===== config.mk =====
export PLATFORM = ihp-sg13g2
export DESIGN_NAME = blink_rx
export DESIGN_NICKNAME = d
export VERILOG_FILES = /design/src/rtl/blink_pkg.sv /design/src/rtl/blink_sync_edge.sv /design/src/rtl/blink_rx.sv
export SDC_FILE = /design/constraint.sdc
export NUM_CORES = 1
export LEC_CHECK = 0
export BUFFER_PORTS_ARGS = -buffer_cell sg13g2_buf_2
export CAP_MARGIN = 15
export CORE_ASPECT_RATIO = 0.7
export CORE_MARGIN = 17
export CORE_UTILIZATION = 60
export DETAILED_ROUTE_END_ITERATION = 8
export GPL_TIMING_DRIVEN = 0
export MAX_ROUTING_LAYER = Metal4
export PLACE_DENSITY_LB_ADDON = 0.05
export SLEW_MARGIN = 20
export SYNTH_ARGS = -nofsm -noshare
export SYNTH_HDL_FRONTEND = slang
export SYNTH_SLANG_ARGS = --single-unit

===== constraint.sdc =====
create_clock -name clk -period 2.8 [get_ports clk]
set_clock_uncertainty 0.15 [all_clocks]
set_input_delay 0.14 -clock clk [delete_from_list [all_inputs] [get_ports clk]]
set_output_delay 0.14 -clock clk [all_outputs]
set_load 0.005 [all_outputs]

===== src/rtl/blink_pkg.sv =====
// Shared blink definitions: FSM state encoding and loopback defaults.
// Used by both the blink receiver and the blinker transmitter.
package blink_pkg;

  localparam int BLINK_CNT_W  = 16;
  localparam int BLINK_TOL    = 2;
  localparam int BLINK_LOCK_N = 4;

  typedef enum logic [1:0] {
    IDLE,
    MEASURE,
    LOST
  } state_e;

endpackage


===== src/rtl/blink_sync_edge.sv =====
// Synchronizes the raw blink input and declares an edge on any level change.
// The BLINK_RX_GLITCH_FILTER_EN macro requires 3 agreeing samples before the level may change.
module blink_sync_edge #(
  parameter int SYNC_STAGES = 2
) (
  input  logic clk,
  input  logic rst,
  input  logic blink_i,
  output logic level_o,
  output logic edge_o
);

  logic [SYNC_STAGES-1:0] sync_q;
  logic                   synced;
  logic                   level;
  logic                   level_q;

  // NOTE: sequential state is written with <= only, so every flop samples pre-edge values.
  always_ff @(posedge clk or posedge rst) begin
    if (rst) begin
      sync_q <= '0;
    end else begin
      sync_q <= {sync_q[SYNC_STAGES-2:0], blink_i};
    end
  end

  assign synced = sync_q[SYNC_STAGES-1];

`ifdef BLINK_RX_GLITCH_FILTER_EN
  logic [1:0] hist_q;

  always_ff @(posedge clk or posedge rst) begin
    if (rst) begin
      hist_q <= '0;
    end else begin
      hist_q <= {hist_q[0], synced};
    end
  end

  // The current sample plus two history samples must agree; shorter pulses leave level alone.
  assign level = ((synced == hist_q[0]) && (synced == hist_q[1])) ? synced : level_q;
`else
  assign level = synced;
`endif

  always_ff @(posedge clk or posedge rst) begin
    if (rst) begin
      level_q <= 1'b0;
    end else begin
      level_q <= level;
    end
  end

  assign level_o = level;
  assign edge_o  = (level != level_q);

endmodule


===== src/rtl/blink_rx.sv =====
// Blink receiver: measures each half-period of the synchronized blink input,
// compares it to an expected value within TOL, and tracks lock and timeout.
// The optional glitch filter inside blink_sync_edge is enabled by BLINK_RX_GLITCH_FILTER_EN.
module blink_rx
  import blink_pkg::*;
#(
  parameter int CNT_W       = BLINK_CNT_W,
  parameter int SYNC_STAGES = 2,
  parameter int TOL         = BLINK_TOL,
  parameter int LOCK_N      = BLINK_LOCK_N
) (
  input  logic             clk,
  input  logic             rst,
  input  logic             blink_in,
  input  logic [CNT_W-1:0] expected,
  output logic [CNT_W-1:0] half_period,
  output logic             valid,
  output logic             match,
  output logic             locked,
  output logic             timeout,
  output logic             level
);

  localparam logic [CNT_W-1:0] CNT_MAX  = '1;
  localparam logic [CNT_W:0]   TOL_W    = (CNT_W+1)'(TOL);
  localparam logic [3:0]       LOCK_MAX = 4'(LOCK_N);

  state_e           state_q, state_d;
  logic [CNT_W-1:0] cnt_q, cnt_d;
  logic [CNT_W-1:0] half_period_q, half_period_d;
  logic             valid_q, valid_d;
  logic             match_q, match_d;
  logic             locked_q, locked_d;
  logic             timeout_q, timeout_d;
  logic [3:0]       lock_cnt_q, lock_cnt_d;

  logic             edge_det;
  logic [CNT_W:0]   cnt_ext;
  logic [CNT_W:0]   exp_ext;
  logic [CNT_W:0]   diff;
  logic             in_tol;

  blink_sync_edge #(
    .SYNC_STAGES(SYNC_STAGES)
  ) u_sync_edge (
    .clk    (clk),
    .rst    (rst),
    .blink_i(blink_in),
    .level_o(level),
    .edge_o (edge_det)
  );

  // One extra bit keeps the absolute difference free of wrap-around.
  assign cnt_ext = {1'b0, cnt_q};
  assign exp_ext = {1'b0, expected};
  assign diff    = (cnt_ext >= exp_ext) ? (cnt_ext - exp_ext) : (exp_ext - cnt_ext);
  assign in_tol  = (diff <= TOL_W);

  // NOTE: every output of this block is given a default first, so no latch can be inferred.
  always_comb begin
    state_d       = state_q;
    cnt_d         = cnt_q;
    half_period_d = half_period_q;
    valid_d       = 1'b0;
    match_d       = match_q;
    locked_d      = locked_q;
    timeout_d     = timeout_q;
    lock_cnt_d    = lock_cnt_q;

    unique case (state_q)
      IDLE: begin
        cnt_d = '0;
        if (edge_det) begin
          state_d = MEASURE;
          cnt_d   = {{(CNT_W-1){1'b0}}, 1'b1};
        end
      end

      MEASURE: begin
        if (edge_det) begin
          half_period_d = cnt_q;
          valid_d       = 1'b1;
          match_d       = in_tol;
          cnt_d         = {{(CNT_W-1){1'b0}}, 1'b1};
          if (in_tol) begin
            lock_cnt_d = (lock_cnt_q == LOCK_MAX) ? LOCK_MAX : lock_cnt_q + 4'd1;
            locked_d   = (lock_cnt_d == LOCK_MAX);
          end else begin
            lock_cnt_d = '0;
            locked_d   = 1'b0;
          end
        end else if (cnt_q == CNT_MAX) begin
          state_d    = LOST;
          timeout_d  = 1'b1;
          locked_d   = 1'b0;
          lock_cnt_d = '0;
        end else begin
          cnt_d = cnt_q + 1'b1;
        end
      end

      LOST: begin
        // The interval that ended here is unbounded, so it is discarded rather than reported.
        if (edge_det) begin
          state_d   = MEASURE;
          cnt_d     = {{(CNT_W-1){1'b0}}, 1'b1};
          timeout_d = 1'b0;
        end
      end

      default: begin
        state_d = IDLE;
      end
    endcase
  end

  always_ff @(posedge clk or posedge rst) begin
    if (rst) begin
      state_q       <= IDLE;
      cnt_q         <= '0;
      half_period_q <= '0;
      valid_q       <= 1'b0;
      match_q       <= 1'b0;
      locked_q      <= 1'b0;
      timeout_q     <= 1'b0;
      lock_cnt_q    <= '0;
    end else begin
      state_q       <= state_d;
      cnt_q         <= cnt_d;
      half_period_q <= half_period_d;
      valid_q       <= valid_d;
      match_q       <= match_d;
      locked_q      <= locked_d;
      timeout_q     <= timeout_d;
      lock_cnt_q    <= lock_cnt_d;
    end
  end

  assign half_period = half_period_q;
  assign valid       = valid_q;
  assign match       = match_q;
  assign locked      = locked_q;
  assign timeout     = timeout_q;

endmodule


## After elaboration in Yosys (flattened, before gate mapping)

Index checks and enable logic that the tools add are counted.
W data, S select, Z words.

- Input bits: 19
- Register bits: 45
- Output and inout port bits: 21

- Reductions and logical operators: 10
- Mux-type cells: 23
- $lt $le $gt $ge: 2
- Equal/unequal tests: 11
- Add/subtract/negate cells: 4

Operator list:

| kind | number |
|---|---|
| $mux W16 | 3 |
| $pmux W16 S3 | 1 |
| $sub A16 B16 Y17 | 2 |
| $le A17 B2 Y1 const B | 1 |
| $mux W17 | 1 |
| $add A16 B1 Y16 const B | 1 |
| $eq A16 B16 Y1 const B | 1 |
| $ge A16 B16 Y1 | 1 |
| $mux W4 | 4 |
| $mux W1 | 9 |
| $eq A4 B3 Y1 const B | 2 |
| $mux W2 | 3 |
| $ne A2 B2 Y1 const B | 3 |
| $reduce_and A3 Y1 | 2 |
| $add A4 B1 Y4 const B | 1 |
| $pmux W2 S2 | 1 |
| $reduce_and A2 Y1 | 2 |
| $reduce_and A4 Y1 | 1 |
| $reduce_bool A2 Y1 | 2 |
| $ne A3 B3 Y1 const B | 1 |
| $reduce_bool A3 Y1 | 1 |
| $eq A2 B1 Y1 const B | 1 |
| $eq A2 B2 Y1 const B | 1 |
| $logic_not A2 Y1 | 1 |
| other kinds (4) | 4 |

## Longest topological paths before layout

Gate-level depths: netlist of run 1.

- Word-level depth: 5
- Mapped depth: 15

## Cells and area by module

From an unflattened synthesis of run 1, not the netlist that was laid out.

- Cells, all modules: 527
- Area total of the unflattened synthesis: 6943.4 um2

Modules (own cells, without submodules):

| module | cells each | area an instance (um2) | seq. area each (um2) | instances |
|---|---|---|---|---|
| blink_rx | 522 | 6776.4 | 2057.5 | 1 |
| blink_sync_edge | 5 | 166.9 | 147.0 | 1 |

## Worst setup path after synthesis of run 1

OpenSTA, ideal clock, no wires.

- Path kind: reg-to-reg
- Start point: register cnt_q[7]
- End point: register locked_q, in the netlist locked
- Path buffers: 2
- Data arrival time: 1.982 ns
- Slack: 0.539 ns
- Library setup time: 0.129 ns
- Cell stages (with the launch flop): 14
- Required time: 2.521 ns
- Cell sequence: dfrbpq_1 buf_8 xnor2_1 and4_1 o21ai_1 o21ai_1 a22oi_1 a221oi_1 buf_4 mux2_1 xor2_1 nor4_2 nand3_1 o21ai_1

- Cells in the longest elaborated chain, start to end: 5
- Elaborated cells between the ends (all ways): 10

Ends and longest elaborated chain:

| what | line | source |
|---|---|---|
| start, declared | blink_rx.sv:29 | `logic [CNT_W-1:0] cnt_q, cnt_d;` |
| start signal, assigned | blink_rx.sv:129 | `cnt_q <= cnt_d;` |
| $sub A16 B16 Y17 / $ge A16 B16 Y1 (equally long branches) | blink_rx.sv:56 | `assign diff = (cnt_ext >= exp_ext) ? (cnt_ext - exp_ext) : (exp_ext - cnt_ext);` |
| $mux W17 | blink_rx.sv:56 |  |
| $le A17 B2 Y1 | blink_rx.sv:57 | `assign in_tol = (diff <= TOL_W);` |
| $mux W1 | blink_rx.sv:85 | `if (in_tol) begin` |
| $mux W1 | blink_rx.sv:80 | `if (edge_det) begin` |
| end signal, assigned | blink_rx.sv:133 | `locked_q <= locked_d;` |
| end, declared | blink_rx.sv:33 | `logic locked_q, locked_d;` |

Parallel ways exist; a longest one is shown, timed or not.
A chain may end at the register's enable or synchronous reset.

## Worst setup path in the final report of run 1

- Start point: register cnt_q[0]
- End point: register lock_cnt_q[3]

- Cells in the longest elaborated chain, start to end: 5
- Elaborated cells between the ends (all ways): 10

Ends and longest elaborated chain:

| what | line | source |
|---|---|---|
| $sub A16 B16 Y17 / $ge A16 B16 Y1 (equally long branches) | blink_rx.sv:56 |  |
| $mux W17 | blink_rx.sv:56 |  |
| $le A17 B2 Y1 | blink_rx.sv:57 |  |
| $mux W4 | blink_rx.sv:85 |  |
| $mux W4 | blink_rx.sv:80 |  |
| end signal, assigned | blink_rx.sv:135 | `lock_cnt_q <= lock_cnt_d;` |
| end, declared | blink_rx.sv:35 | `logic [3:0] lock_cnt_q, lock_cnt_d;` |

Parallel ways exist; a longest one is shown, timed or not.

==> results by group, run 1 <==
Outcome
  – Status: finished, final reports clean

Floorplan
  – Tapcell Cnt: 0
  – Die width: 161 um
  – Row Count: 23
  – Core Box Area: 11000 um^2
  – Die area: 19900 um^2
  – Starting Density: 61.9%
  – I/O pin total: 40
  – Die outline height: 123 um

Setup path
  – Critical Path AT: 2.59 ns
  – Crit Path Class: reg -> reg
  – Worst Setup Start Kind: register
  – Top delay family on crit path: simple AND/OR/NAND/NOR gates
  – CP Buf/Inv Count: 4
  – Critical Path Max Stage Delay: 0.27 ns
  – R2R depth: 15
  – Reg2reg end: lock_cnt_q[3]$_DFFE_PP0P_
  – Maximum fanout along the worst path: 8
  – CP cell instances: buf_2 > buf_1 > nand2b_1 > a221oi_1 > o21ai_1 > buf_1 > a221oi_1 > nor3_1 > nor4_2 > mux2_2 > nor2_2 > nor4_2 > buf_8 > nand4_1 > nand3_1
  – Worst r2r src: cnt_q[0]$_DFFE_PP0P_
  – Setup crit end kind: register
  – Reg2reg setup slack: 0.16 ns
  – CP max stage cell: a221oi_1
  – WP data required: 2.76 ns

Hold path
  – Hold Crit Depth: 0
  – Hold Path End: u_sync_edge.sync_q[1]$_DFF_PP0_
  – HP Start: u_sync_edge.sync_q[0]$_DFF_PP0_
  – HP Class: reg -> reg

Finish
  – Share of cells above drive strength 1: 13.9%
  – N_diodes: 0
  – Area grow syn2layout: 10.8%
  – # nets final: 606
  – Layout Utilization: 68.6%

Global routing
  – Largest net degree at the start of global routing: 9
  – Vias in the first global route: 3835
  – Initial antenna violation count: 0
  – First-pass GRT wire length: 24.1 mm
  – Global Route Usage Sum: 14.1%
  – GRT overflow: 0

Drt
  – DRC viols: 0
  – Drt wl/cell: 25.7 um
  – Detailed Routing Iterations Pass 1: 5
  – Via count: 3912
  – Metal2 wire length: 6.87 mm
  – DRT iter0 DRCs: 267
  – Metal4 Wirelength: 805 um
  – Antenna Nets Post-Route: 0
  – Post-Route WL: 15.1 mm
  – Metal3 WL: 7.41 mm
  – Vias/cell: 6.65

Yosys
  – Cells after synthesis: 507
  – Yosys cell types: 40
  – Mapped Nets: 526
  – Ys Warns: 1
  – Mapped cell area: 6820 um^2
  – Post-synthesis sequential area ratio: 32.3%
  – Synth cell count leaders: o21ai_1, nand2_1, dfrbpq_1, a21oi_1, buf_1
  – Most common cell in the netlist: o21ai_1
  – Synth top area share: 32.3%
  – Area leader, netlist: dfrbpq_1
  – Predominant post-synthesis flop cell: dfrbpq_1
  – Synth Area per Inst: 13.5 um^2
  – Flops & latches, synth: 45
  – Main area contributors after synthesis: dfrbpq_1, o21ai_1, nand2_1, a21oi_1, mux2_1

Timing
  – # setup viols final: 0
  – Final slew viol count: 0
  – Worst Max-Slew Pin Slew: 0.489 ns
  – Fin. Hold Viols: 0
  – Pins over their fanout limit: 0
  – Maximum clock rate: 379 MHz
  – Post-layout minimum cycle time: 2.64 ns
  – Max transition margin: 80.5%
  – Period utilisation layout: 94.2%

Place
  – GPL Wtd Cong: 0.587
  – Final HPWL DP: 12.0 mm
  – PortBufs: 33

CTS
  – Clock tree root buffer cell: buf_4
  – Max clock buf depth: 2
  – Num CTS Buffers: 9
  – Clock Sinks: 45
  – Clock-pin slew on the worst setup and hold paths: 0.04 ns
  – H-tree levels: 3
  – CTS tree: done
  – Clock Latency Late Sink: 0.23 ns

Power and ir drop
  – VDD IR max: 3610 uV
  – Power per cell area: 188 nW/um^2
  – Leak pwr: 249 nW
  – Total power: 0.00142 W

Run
  – Max Cap Viol: 0
routing by layer:
| layer | GRT usage (%) | part of all wire, % | vias to the layer above |
|---|---|---|---|
| Metal1 | - | - | 1966 |
| Metal2 | 23.5 | 46 | 1771 |
| Metal3 | 17.7 | 49 | 175 |
| Metal4 | 0 | 5.3 | 0 |
| Metal5 | - | 0 | - |
layout make-up:
type                            instances  area [um^2]
Multi-Input combinational cell        394         3990
Fill cell                             589         3460
Clock inverter                          3         16.3
Buffer                                 44          494
Inverter                               24          132
Timing Repair Buffer                   69          590
Sequential cell                        45         2200
Clock buffer                            9          131
worst reg2reg max path: stages, from the launching register on:
cell	delay [ns]
dfrbpq_1	0.22
buf_2	0.11
buf_1	0.17
nand2b_1	0.14
a221oi_1	0.27
o21ai_1	0.10
buf_1	0.15
a221oi_1	0.25
nor3_1	0.10
nor4_2	0.16
mux2_2	0.15
nor2_2	0.03
nor4_2	0.20
buf_8	0.13
nand4_1	0.12
nand3_1	0.06
kinds of logic (layout without fill, tap and decap cells):
| family | after synthesis | after routing | share of synthesized area, % |
|---|---|---|---|
| AO/OA/AOI/OAI | 131 | 131 | 19.1 |
| XOR/XNOR | 21 | 21 | 4.47 |
| buffers and inverters | 68 | 149 | 9.17 |
| flip-flops | 45 | 45 | 32.3 |
| multiplexers | 17 | 17 | 4.55 |
| AND/OR/NAND/NOR | 225 | 225 | 30.4 |
worst max-delay path by stage:
stage	cells past startpoint	slack [ns]	startpoint	end
floorplan	13	0.54	cnt_q[7]$_DFFE_PP0P_	locked$_DFFE_PP0P_
global placement	13	0.08	cnt_q[7]$_DFFE_PP0P_	locked$_DFFE_PP0P_
detailed placement	13	0.02	cnt_q[7]$_DFFE_PP0P_	lock_cnt_q[3]$_DFFE_PP0P_
CTS	13	0.008	cnt_q[7]$_DFFE_PP0P_	lock_cnt_q[3]$_DFFE_PP0P_
global route	14	-0.02	cnt_q[11]$_DFFE_PP0P_	lock_cnt_q[3]$_DFFE_PP0P_
finish	15	0.16	cnt_q[0]$_DFFE_PP0P_	lock_cnt_q[3]$_DFFE_PP0P_
state kept, by name, summed over array words and instances (netlist names):
signal / flops
cnt_q: 16
half_period: 16
lock_cnt_q: 4
locked: 1
match: 1
state_q: 2
timeout: 1
u_sync_edge.level_q: 1
u_sync_edge.sync_q: 2
valid: 1
metrics by stage:
| step | setup TNS [ns] | cell area, um^2 | worst slack, ns | hold WS (ns) | std cells |
|---|---|---|---|---|---|
| global placement | 0 | 7120 | 0.0850 | 0.0345 | 540 |
| global route | -0.0575 | 7560 | -0.0224 | 0.0514 | 588 |
| finish | 0 | 7560 | 0.163 | 0.0479 | 588 |
| detailed placement | 0 | 7300 | 0.0240 | 0.0353 | 565 |
| floorplan | 0 | 6820 | 0.539 | 0.0222 | 507 |
| CTS | 0 | 7470 | 0.00769 | 0.0500 | 578 |
power by group:
group | switching, W | internal (W)
registers | 0.00000764 | 0.000893
clock network | 0.000150 | 0.000122
logic | 0.000146 | 0.000104
repair_timing:
action	4_1_cts	5_1_grt
setup buffers	0	10
resized for setup	0	1
endpoints found under the setup margin	0	12
hold buffers	1	0
endpoints found under the hold margin	1	0
layout by cell type (no fill, tap or decap), types with 3 or more instances in the layout:
cell	Yosys	layout
a21oi_1	32	32
nand3_1	22	22
nand4_1	10	10
buf_4	5	14
nand2b_1	17	17
and4_1	4	4
nand2_1	66	66
o21ai_1	68	68
buf_8	3	4
nor4_2	4	4
inv_1	23	26
mux2_1	16	16
and2_1	10	10
a221oi_1	13	13
dfrbpq_1	45	45
and4_2	3	3
buf_1	27	59
or2_1	4	4
nor2b_1	20	20
a22oi_1	11	11
nand2b_2	3	3
nor4_1	7	7
xnor2_1	14	14
nor3_1	21	21
nor2_1	21	21
a21o_1	7	7
buf_2	7	42
xor2_1	7	7
No activity file was read; power rests on OpenSTA's default activity.
==> inputs of run 2 (changes only) <==
BUFFER_PORTS_ARGS = -buffer_cell sg13g2_buf_4   (was -buffer_cell sg13g2_buf_2)
==> results by group, run 2 (synthesis results as in run 1) <==
Setup path
  – CP cell instances: buf_1 > buf_1 > xnor2_1 > nand4_1 > nor4_2 > a22oi_1 > a221oi_1 > buf_4 > mux2_1 > xor2_1 > nor4_2 > buf_8 > nand4_1 > nand3_1 (was buf_2 > buf_1 > nand2b_1 > a221oi_1 > o21ai_1 > buf_1 > a221oi_1 > nor3_1 > nor4_2 > mux2_2 > nor2_2 > nor4_2 > buf_8 > nand4_1 > nand3_1)
  – Maximum fanout along the worst path: 8 (unchanged)
  – Critical Path Max Stage Delay: 0.23 ns (was 0.27 ns)
  – Setup crit end kind: register (unchanged)
  – Crit Path Class: reg -> reg (unchanged)
  – WP data required: 2.76 ns (about the same)
  – Top delay family on crit path: simple AND/OR/NAND/NOR gates (unchanged)
  – Worst Setup Start Kind: register (unchanged)
  – CP max stage cell: xnor2_1 (was a221oi_1)
  – Critical Path AT: 2.59 ns (about the same)
  – CP Buf/Inv Count: 4 (unchanged)

Drt
  – Metal4 Wirelength: 649 um (was 805 um)
  – Antenna Nets Post-Route: 0 (unchanged)
  – Metal2 wire length: 6.98 mm (was 6.87 mm)
  – Via count: 3971 (was 3912)
  – Drt wl/cell: 25.6 um (was 25.7 um)
  – DRT iter0 DRCs: 262 (was 267)
  – DRC viols: 0 (unchanged)
  – Vias/cell: 6.78 (was 6.65)
  – Post-Route WL: 15.0 mm (was 15.1 mm)
  – Detailed Routing Iterations Pass 1: 5 (unchanged)
  – Metal3 WL: 7.38 mm (was 7.41 mm)

Floorplan
  – Die area: 19900 um^2 (unchanged)
  – Core Box Area: 11000 um^2 (unchanged)
  – Row Count: 23 (unchanged)
  – I/O pin total: 40 (unchanged)
  – Starting Density: 61.9% (unchanged)
  – Die width: 161 um (unchanged)
  – Tapcell Cnt: 0 (unchanged)
  – Die outline height: 123 um (unchanged)

Finish
  – Final non-filler cell area: 7740 um^2 (was 7560 um^2)
  – FILL cells: 549 (was 589)
  – Area of the multi-input gates: 4010 um^2 (was 3990 um^2)
  – # nets final: 604 (was 606)
  – Most frequent cells in the layout: o21ai_1, nand2_1, buf_1, buf_4, dfrbpq_1 (was o21ai_1, nand2_1, buf_1, dfrbpq_1, buf_2)
  – Share of cells above drive strength 1: 14.2% (was 13.9%)
  – N_diodes: 0 (unchanged)
  – Fin cells: 586 (was 588)
  – Area grow syn2layout: 13.4% (was 10.8%)
  – FF/Latch Area: 2200 um^2 (unchanged)
  – Leading cell type in the layout, fill and taps excluded: o21ai_1 (unchanged)

Place
  – PortBufs: 33 (unchanged)
  – Placed cell area: 7490 um^2 (was 7300 um^2)
  – Final HPWL DP: 11.8 mm (was 12.0 mm)
  – GPL Wtd Cong: 0.587 (about the same)
  – Placed Cells incl. Taps: 566 (was 565)

Timing
  – Final slew viol count: 0 (unchanged)
  – Max transition margin: 87.5% (was 80.5%)
  – Worst Max-Slew Pin Slew: 0.313 ns (was 0.489 ns)
  – Pins over their fanout limit: 0 (unchanged)
  – Fin. Hold Viols: 0 (unchanged)
  – # setup viols final: 0 (unchanged)
  – WHS: 0.0542 ns (was 0.0479 ns)
  – Total negative setup slack: 0 ns (unchanged)
  – Maximum clock rate: 379 MHz (about the same)
  – Period utilisation layout: 94.1% (was 94.2%)
  – Post-layout minimum cycle time: 2.64 ns (about the same)

Power and ir drop
  – Power Internal: 0.00113 W (was 0.00112 W)
  – Power per cell area: 186 nW/um^2 (was 188 nW/um^2)
  – VDD IR max: 3510 uV (was 3610 uV)
  – Logic pwr share: 18.1% (was 17.6%)
  – Power share of the clock group: 19.2% (was 19.1%)
  – Switching share of power: 21.4% (was 21.3%)
  – NetSw: 0.000308 W (was 0.000304 W)
  – Power share of the sequential group: 62.7% (was 63.3%)
  – Leak pwr: 253 nW (was 249 nW)

CTS
  – Num CTS Buffers: 9 (unchanged)
  – H-tree levels: 3 (unchanged)
  – Clock tree root buffer cell: buf_4 (unchanged)
  – Max clock buf depth: 2 (unchanged)
  – Clock Latency Late Sink: 0.23 ns (about the same)
  – Clock Sinks: 45 (unchanged)
  – CTS tree: done (unchanged)
  – Clock-pin slew on the worst setup and hold paths: 0.05 ns (was 0.04 ns)

Global routing
  – Largest net degree at the start of global routing: 9 (unchanged)
  – Vias in the first global route: 3882 (was 3835)
  – Global Route Usage Sum: 14.1% (about the same)
  – First-pass GRT wire length: 23.9 mm (was 24.1 mm)
  – Initial antenna violation count: 0 (unchanged)
  – GRT overflow: 0 (unchanged)

Run
  – Max Cap Viol: 0 (unchanged)

Hold path
  – HP Class: reg -> reg (unchanged)

Outcome
  – Status: finished, final reports clean (unchanged)
## run 2: changes by cell type in the layout (fill, tap and decap cells not counted)
cell    change
buf_2      -34
buf_4      +33
buf_1       -1
nor2_1      -1
nor2_2      +1
nor4_1      -1
nor4_2      +1
## run 2: layout make-up
type                            count  share of cell area [%]
Inverter                           24                    1.71
Buffer                             44                    6.38
Multi-Input combinational cell    394                    51.8
Clock inverter                      3                   0.211
Sequential cell                    45                    28.5
Timing Repair Buffer               67                    9.73
Clock buffer                        9                    1.69
## run 2: routing by layer
layer	global-route usage (%)	vias up	share of wire [%]
Metal1	-	1963	-
Metal5	-	-	0
Metal4	0	0	4.3
Metal2	23.5	1853	47
Metal3	17.7	155	49
## run 2: worst paths after layout
kind	start	end	slack [ns]	cells past startpoint
min in group asynchronous	rst	lock_cnt_q[1]$_DFFE_PP0P_	0.26	4
setup reg to reg	cnt_q[11]$_DFFE_PP0P_	lock_cnt_q[3]$_DFFE_PP0P_	0.16	14
setup / recovery	cnt_q[11]$_DFFE_PP0P_	lock_cnt_q[3]$_DFFE_PP0P_	0.16	14
hold reg to reg	u_sync_edge.sync_q[0]$_DFF_PP0_	u_sync_edge.sync_q[1]$_DFF_PP0_	0.05	0
max in group asynchronous	rst	half_period[15]$_DFFE_PP0P_	1.66	6
hold / removal	u_sync_edge.sync_q[0]$_DFF_PP0_	u_sync_edge.sync_q[1]$_DFF_PP0_	0.05	0
## run 2: worst register-to-register path, delay by kind of cell (launching register included)
| kind | cells | stage delay, ns |
|---|---|---|
| simple gates | 5 | 0.76 |
| compound gates | 2 | 0.31 |
| mux | 1 | 0.18 |
| flops | 1 | 0.18 |
| xor+xnor | 2 | 0.36 |
| buf+inv | 4 | 0.59 |
## run 2: through the flow
stage | utilization [%] | power (W) | worst slack [ns]
6_report | 70.2 | 0.00144 | 0.164
5_1_grt | 70.2 | 0.00149 | -0.000562
4_1_cts | 69.5 | 0.00144 | 0.0133
3_5_place_dp | 68.0 | 0.00116 | 0.0292
3_3_place_gp | 66.3 | 0.00115 | 0.0904
2_1_floorplan | - | 0.00108 | 0.539
## run 2: what timing repair did
item / in CTS / in global routing
endpoints found under the setup margin: 1 / 13
setup buffers: 1 / 6
hold buffers: 1 / 0
endpoints found under the hold margin: 1 / 0
pin swaps: 1 / 3
resized for setup: 0 / 3
## run 2: power groups by stage
| stage | combinational, W | clock [W] | sequential (W) |
|---|---|---|---|
| 2_1_floorplan | 0.000171 | 0 | 0.000911 |
| 3_3_place_gp | 0.000237 | 0 | 0.000914 |
| 3_5_place_dp | 0.000252 | 0 | 0.000913 |
| 4_1_cts | 0.000256 | 0.000281 | 0.000901 |
| 5_1_grt | 0.000285 | 0.000306 | 0.000901 |
| 6_report | 0.000260 | 0.000276 | 0.000900 |
==> inputs of run 3 (changes only) <==
SLEW_MARGIN = not set   (was 20)
SYNTH_HIERARCHICAL = 1   (was not set)
==> results by group, run 3 <==
Power and ir drop
  – VDD IR max: 5440 uV (was 3510 uV)
  – Leak pwr: 237 nW (was 253 nW)
  – Power per cell area: 180 nW/um^2 (was 186 nW/um^2)

Outcome
  – Status: finished, final reports clean (unchanged)

Floorplan
  – Die outline height: 124 um (was 123 um)
  – Core Box Area: 11100 um^2 (was 11000 um^2)
  – Row Count: 23 (unchanged)
  – Tapcell Cnt: 0 (unchanged)
  – Starting Density: 62.3% (was 61.9%)
  – I/O pin total: 40 (unchanged)
  – Die width: 163 um (was 161 um)
  – Die area: 20200 um^2 (was 19900 um^2)

Global routing
  – First-pass GRT wire length: 25.4 mm (was 23.9 mm)
  – Largest net degree at the start of global routing: 9 (unchanged)
  – Initial antenna violation count: 0 (unchanged)
  – Vias in the first global route: 4012 (was 3882)
  – Global Route Usage Sum: 15.0% (was 14.1%)
  – GRT overflow: 0 (unchanged)

Setup path
  – Critical Path AT: 2.71 ns (was 2.59 ns)
  – Maximum fanout along the worst path: 8 (unchanged)
  – Critical Path Max Stage Delay: 0.25 ns (was 0.23 ns)
  – Setup crit end kind: register (unchanged)
  – Reg2reg end: lock_cnt_q[3]$_DFFE_PP0P_ (unchanged)
  – Reg2reg setup slack: 0.05 ns (was 0.16 ns)
  – Worst Setup Start Kind: register (unchanged)
  – Crit path top cell by count: buf_4
  – Top delay family on crit path: simple AND/OR/NAND/NOR gates (unchanged)
  – WP data required: 2.76 ns (about the same)
  – Worst r2r src: cnt_q[11]$_DFFE_PP0P_ (unchanged)
  – CP max stage cell: a221oi_1 (was xnor2_1)
  – CP Buf/Inv Count: 5 (was 4)
  – R2R depth: 16 (was 14)
  – Crit Path Class: reg -> reg (unchanged)
  – CP cell instances: buf_4 > buf_4 > nor2b_1 > a21o_1 > a221oi_1 > a21o_2 > and3_1 > buf_4 > buf_4 > mux2_1 > a221oi_1 > nand4_1 > nor2_2 > buf_1 > nand4_1 > nand3_1 (was buf_1 > buf_1 > xnor2_1 > nand4_1 > nor4_2 > a22oi_1 > a221oi_1 > buf_4 > mux2_1 > xor2_1 > nor4_2 > buf_8 > nand4_1 > nand3_1)

CTS
  – Clock tree root buffer cell: buf_4 (unchanged)
  – Clock-pin slew on the worst setup and hold paths: 0.05 ns (about the same)
  – CTS tree: done (unchanged)
  – Max clock buf depth: 2 (unchanged)
  – Clock Latency Late Sink: 0.23 ns (about the same)
  – Clock Sinks: 45 (unchanged)
  – Num CTS Buffers: 9 (unchanged)
  – H-tree levels: 3 (unchanged)

Place
  – PortBufs: 35 (was 33)
  – Final HPWL DP: 12.7 mm (was 11.8 mm)
  – GPL Wtd Cong: 0.610 (was 0.587)

Run
  – Max Cap Viol: 0 (unchanged)

Yosys
  – Yosys cell types: 35 (was 40)
  – Area leader, netlist: dfrbpq_1 (unchanged)
  – Predominant post-synthesis flop cell: dfrbpq_1 (unchanged)
  – Most common cell in the netlist: o21ai_1 (unchanged)
  – Synth Area per Inst: 13.2 um^2 (was 13.5 um^2)
  – Cells after synthesis: 527 (was 507)
  – Ys Warns: 4 (was 1)
  – Post-synthesis sequential area ratio: 31.7% (was 32.3%)
  – Mapped cell area: 6940 um^2 (was 6820 um^2)
  – Synth top area share: 31.7% (was 32.3%)
  – Flops & latches, synth: 45 (unchanged)
  – Synth cell count leaders: o21ai_1, nand2_1, dfrbpq_1, inv_1, nor2_1 (was o21ai_1, nand2_1, dfrbpq_1, a21oi_1, buf_1)
  – Main area contributors after synthesis: dfrbpq_1, o21ai_1, nand2_1, mux2_1, nand3_1 (was dfrbpq_1, o21ai_1, nand2_1, a21oi_1, mux2_1)
  – Mapped Nets: 546 (was 526)

Timing
  – Total negative setup slack: 0 ns (unchanged)
  – Post-layout minimum cycle time: 2.75 ns (was 2.64 ns)
  – Final slew viol count: 0 (unchanged)
  – WHS: 0.00829 ns (was 0.0542 ns)
  – Fin. Hold Viols: 0 (unchanged)
  – # setup viols final: 0 (unchanged)
  – Maximum clock rate: 364 MHz (was 379 MHz)
  – Worst Max-Slew Pin Slew: 0.377 ns (was 0.313 ns)
  – Period utilisation layout: 98.2% (was 94.1%)
  – Pins over their fanout limit: 0 (unchanged)
  – Max transition margin: 85.0% (was 87.5%)

Drt
  – Via count: 4183 (was 3971)
  – Detailed Routing Iterations Pass 1: 5 (unchanged)
  – DRT iter0 DRCs: 259 (was 262)
  – DRC viols: 0 (unchanged)
  – Antenna Nets Post-Route: 0 (unchanged)
  – Drt wl/cell: 26.1 um (was 25.6 um)
  – Vias/cell: 6.66 (was 6.78)
  – Post-Route WL: 16.4 mm (was 15.0 mm)

Finish
  – Area grow syn2layout: 16.7% (was 13.4%)
  – Leading cell type in the layout, fill and taps excluded: o21ai_1 (unchanged)
  – Most frequent cells in the layout: o21ai_1, buf_4, buf_1, nand2_1, dfrbpq_1 (was o21ai_1, nand2_1, buf_1, buf_4, dfrbpq_1)
  – # nets final: 646 (was 604)
  – Area of the multi-input gates: 4110 um^2 (was 4010 um^2)
  – FILL cells: 551 (was 549)
  – N_diodes: 0 (unchanged)
  – FF/Latch Area: 2200 um^2 (unchanged)
  – Share of cells above drive strength 1: 15.8% (was 14.2%)

Hold path
  – HP Class: in -> async (was reg -> reg)
-- run 3: report_power, final --
| group | total (W) | internal [W] | switching (W) |
|---|---|---|---|
| combinational | 0.000287 | 0.000132 | 0.000156 |
| sequential | 0.000902 | 0.000893 | 0.00000832 |
| clock | 0.000268 | 0.000122 | 0.000147 |
| total | 0.00146 | 0.00115 | 0.000311 |
-- run 3: repair_timing --
action	in CTS	in global routing
endpoints found under the hold margin	1	0
endpoints found under the setup margin	14	17
pin swaps	4	15
setup buffers	5	21
hold buffers	1	0
gates resized for setup	4	23
-- run 3: kinds of logic (layout without fill, tap and decap cells) --
family | after synthesis | in the layout | synth area share (%)
AO/OA/AOI/OAI | 128 | 128 | 18.8
XOR/XNOR | 23 | 23 | 4.81
buffers and inverters | 76 | 177 | 9.33
flip-flops | 45 | 45 | 31.7
multiplexers | 16 | 16 | 4.18
AND/OR/NAND/NOR | 239 | 239 | 31.2
-- run 3: how the worst max path moves through the flow --
stage	start	to	slack, ns	cells after the start
floorplan	cnt_q[14]$_DFFE_PP0P_	locked$_DFFE_PP0P_	0.52	14
global placement	cnt_q[14]$_DFFE_PP0P_	locked$_DFFE_PP0P_	0.04	14
detailed placement	cnt_q[13]$_DFFE_PP0P_	locked$_DFFE_PP0P_	-0.29	17
CTS	cnt_q[3]$_DFFE_PP0P_	lock_cnt_q[3]$_DFFE_PP0P_	0.006	17
global route	cnt_q[11]$_DFFE_PP0P_	lock_cnt_q[3]$_DFFE_PP0P_	-0.09	16
finish	cnt_q[11]$_DFFE_PP0P_	lock_cnt_q[3]$_DFFE_PP0P_	0.05	16
-- run 3: metrics by stage --
| stage | cells | total power [W] | setup slack, ns | utilization (%) | cell area [um^2] |
|---|---|---|---|---|---|
| finish | 628 | 0.00146 | 0.0503 | 72.8 | 8110 |
| global route | 628 | 0.00151 | -0.0868 | 72.8 | 8110 |
| CTS | 609 | 0.00144 | 0.00551 | 70.8 | 7890 |
| global placement | 562 | 0.00116 | 0.0361 | 66.9 | 7450 |
| floorplan | 527 | 0.00109 | 0.517 | - | 6940 |
| detailed placement | 591 | 0.00118 | -0.293 | 68.8 | 7660 |
-- run 3: area by class of cell --
class,count,share of cell area (%)
multi-input cells,406,50.7
flip-flops and latches,45,27.2
repair buffers,91,12.3
plain buffers,40,5.68
inverters,34,2.28
clock buffers,9,1.61
clock inverters,3,0.201
-- run 3: layer usage --
metal / wire (um) / share of wire (%) / up-vias / track usage (%)
Metal4: 956 / 5.8 / 0 / 0
Metal2: 7780 / 48 / 1900 / 25.7
Metal1: - / - / 2064 / -
Metal5: 0 / 0 / - / -
Metal3: 7630 / 47 / 219 / 18.2
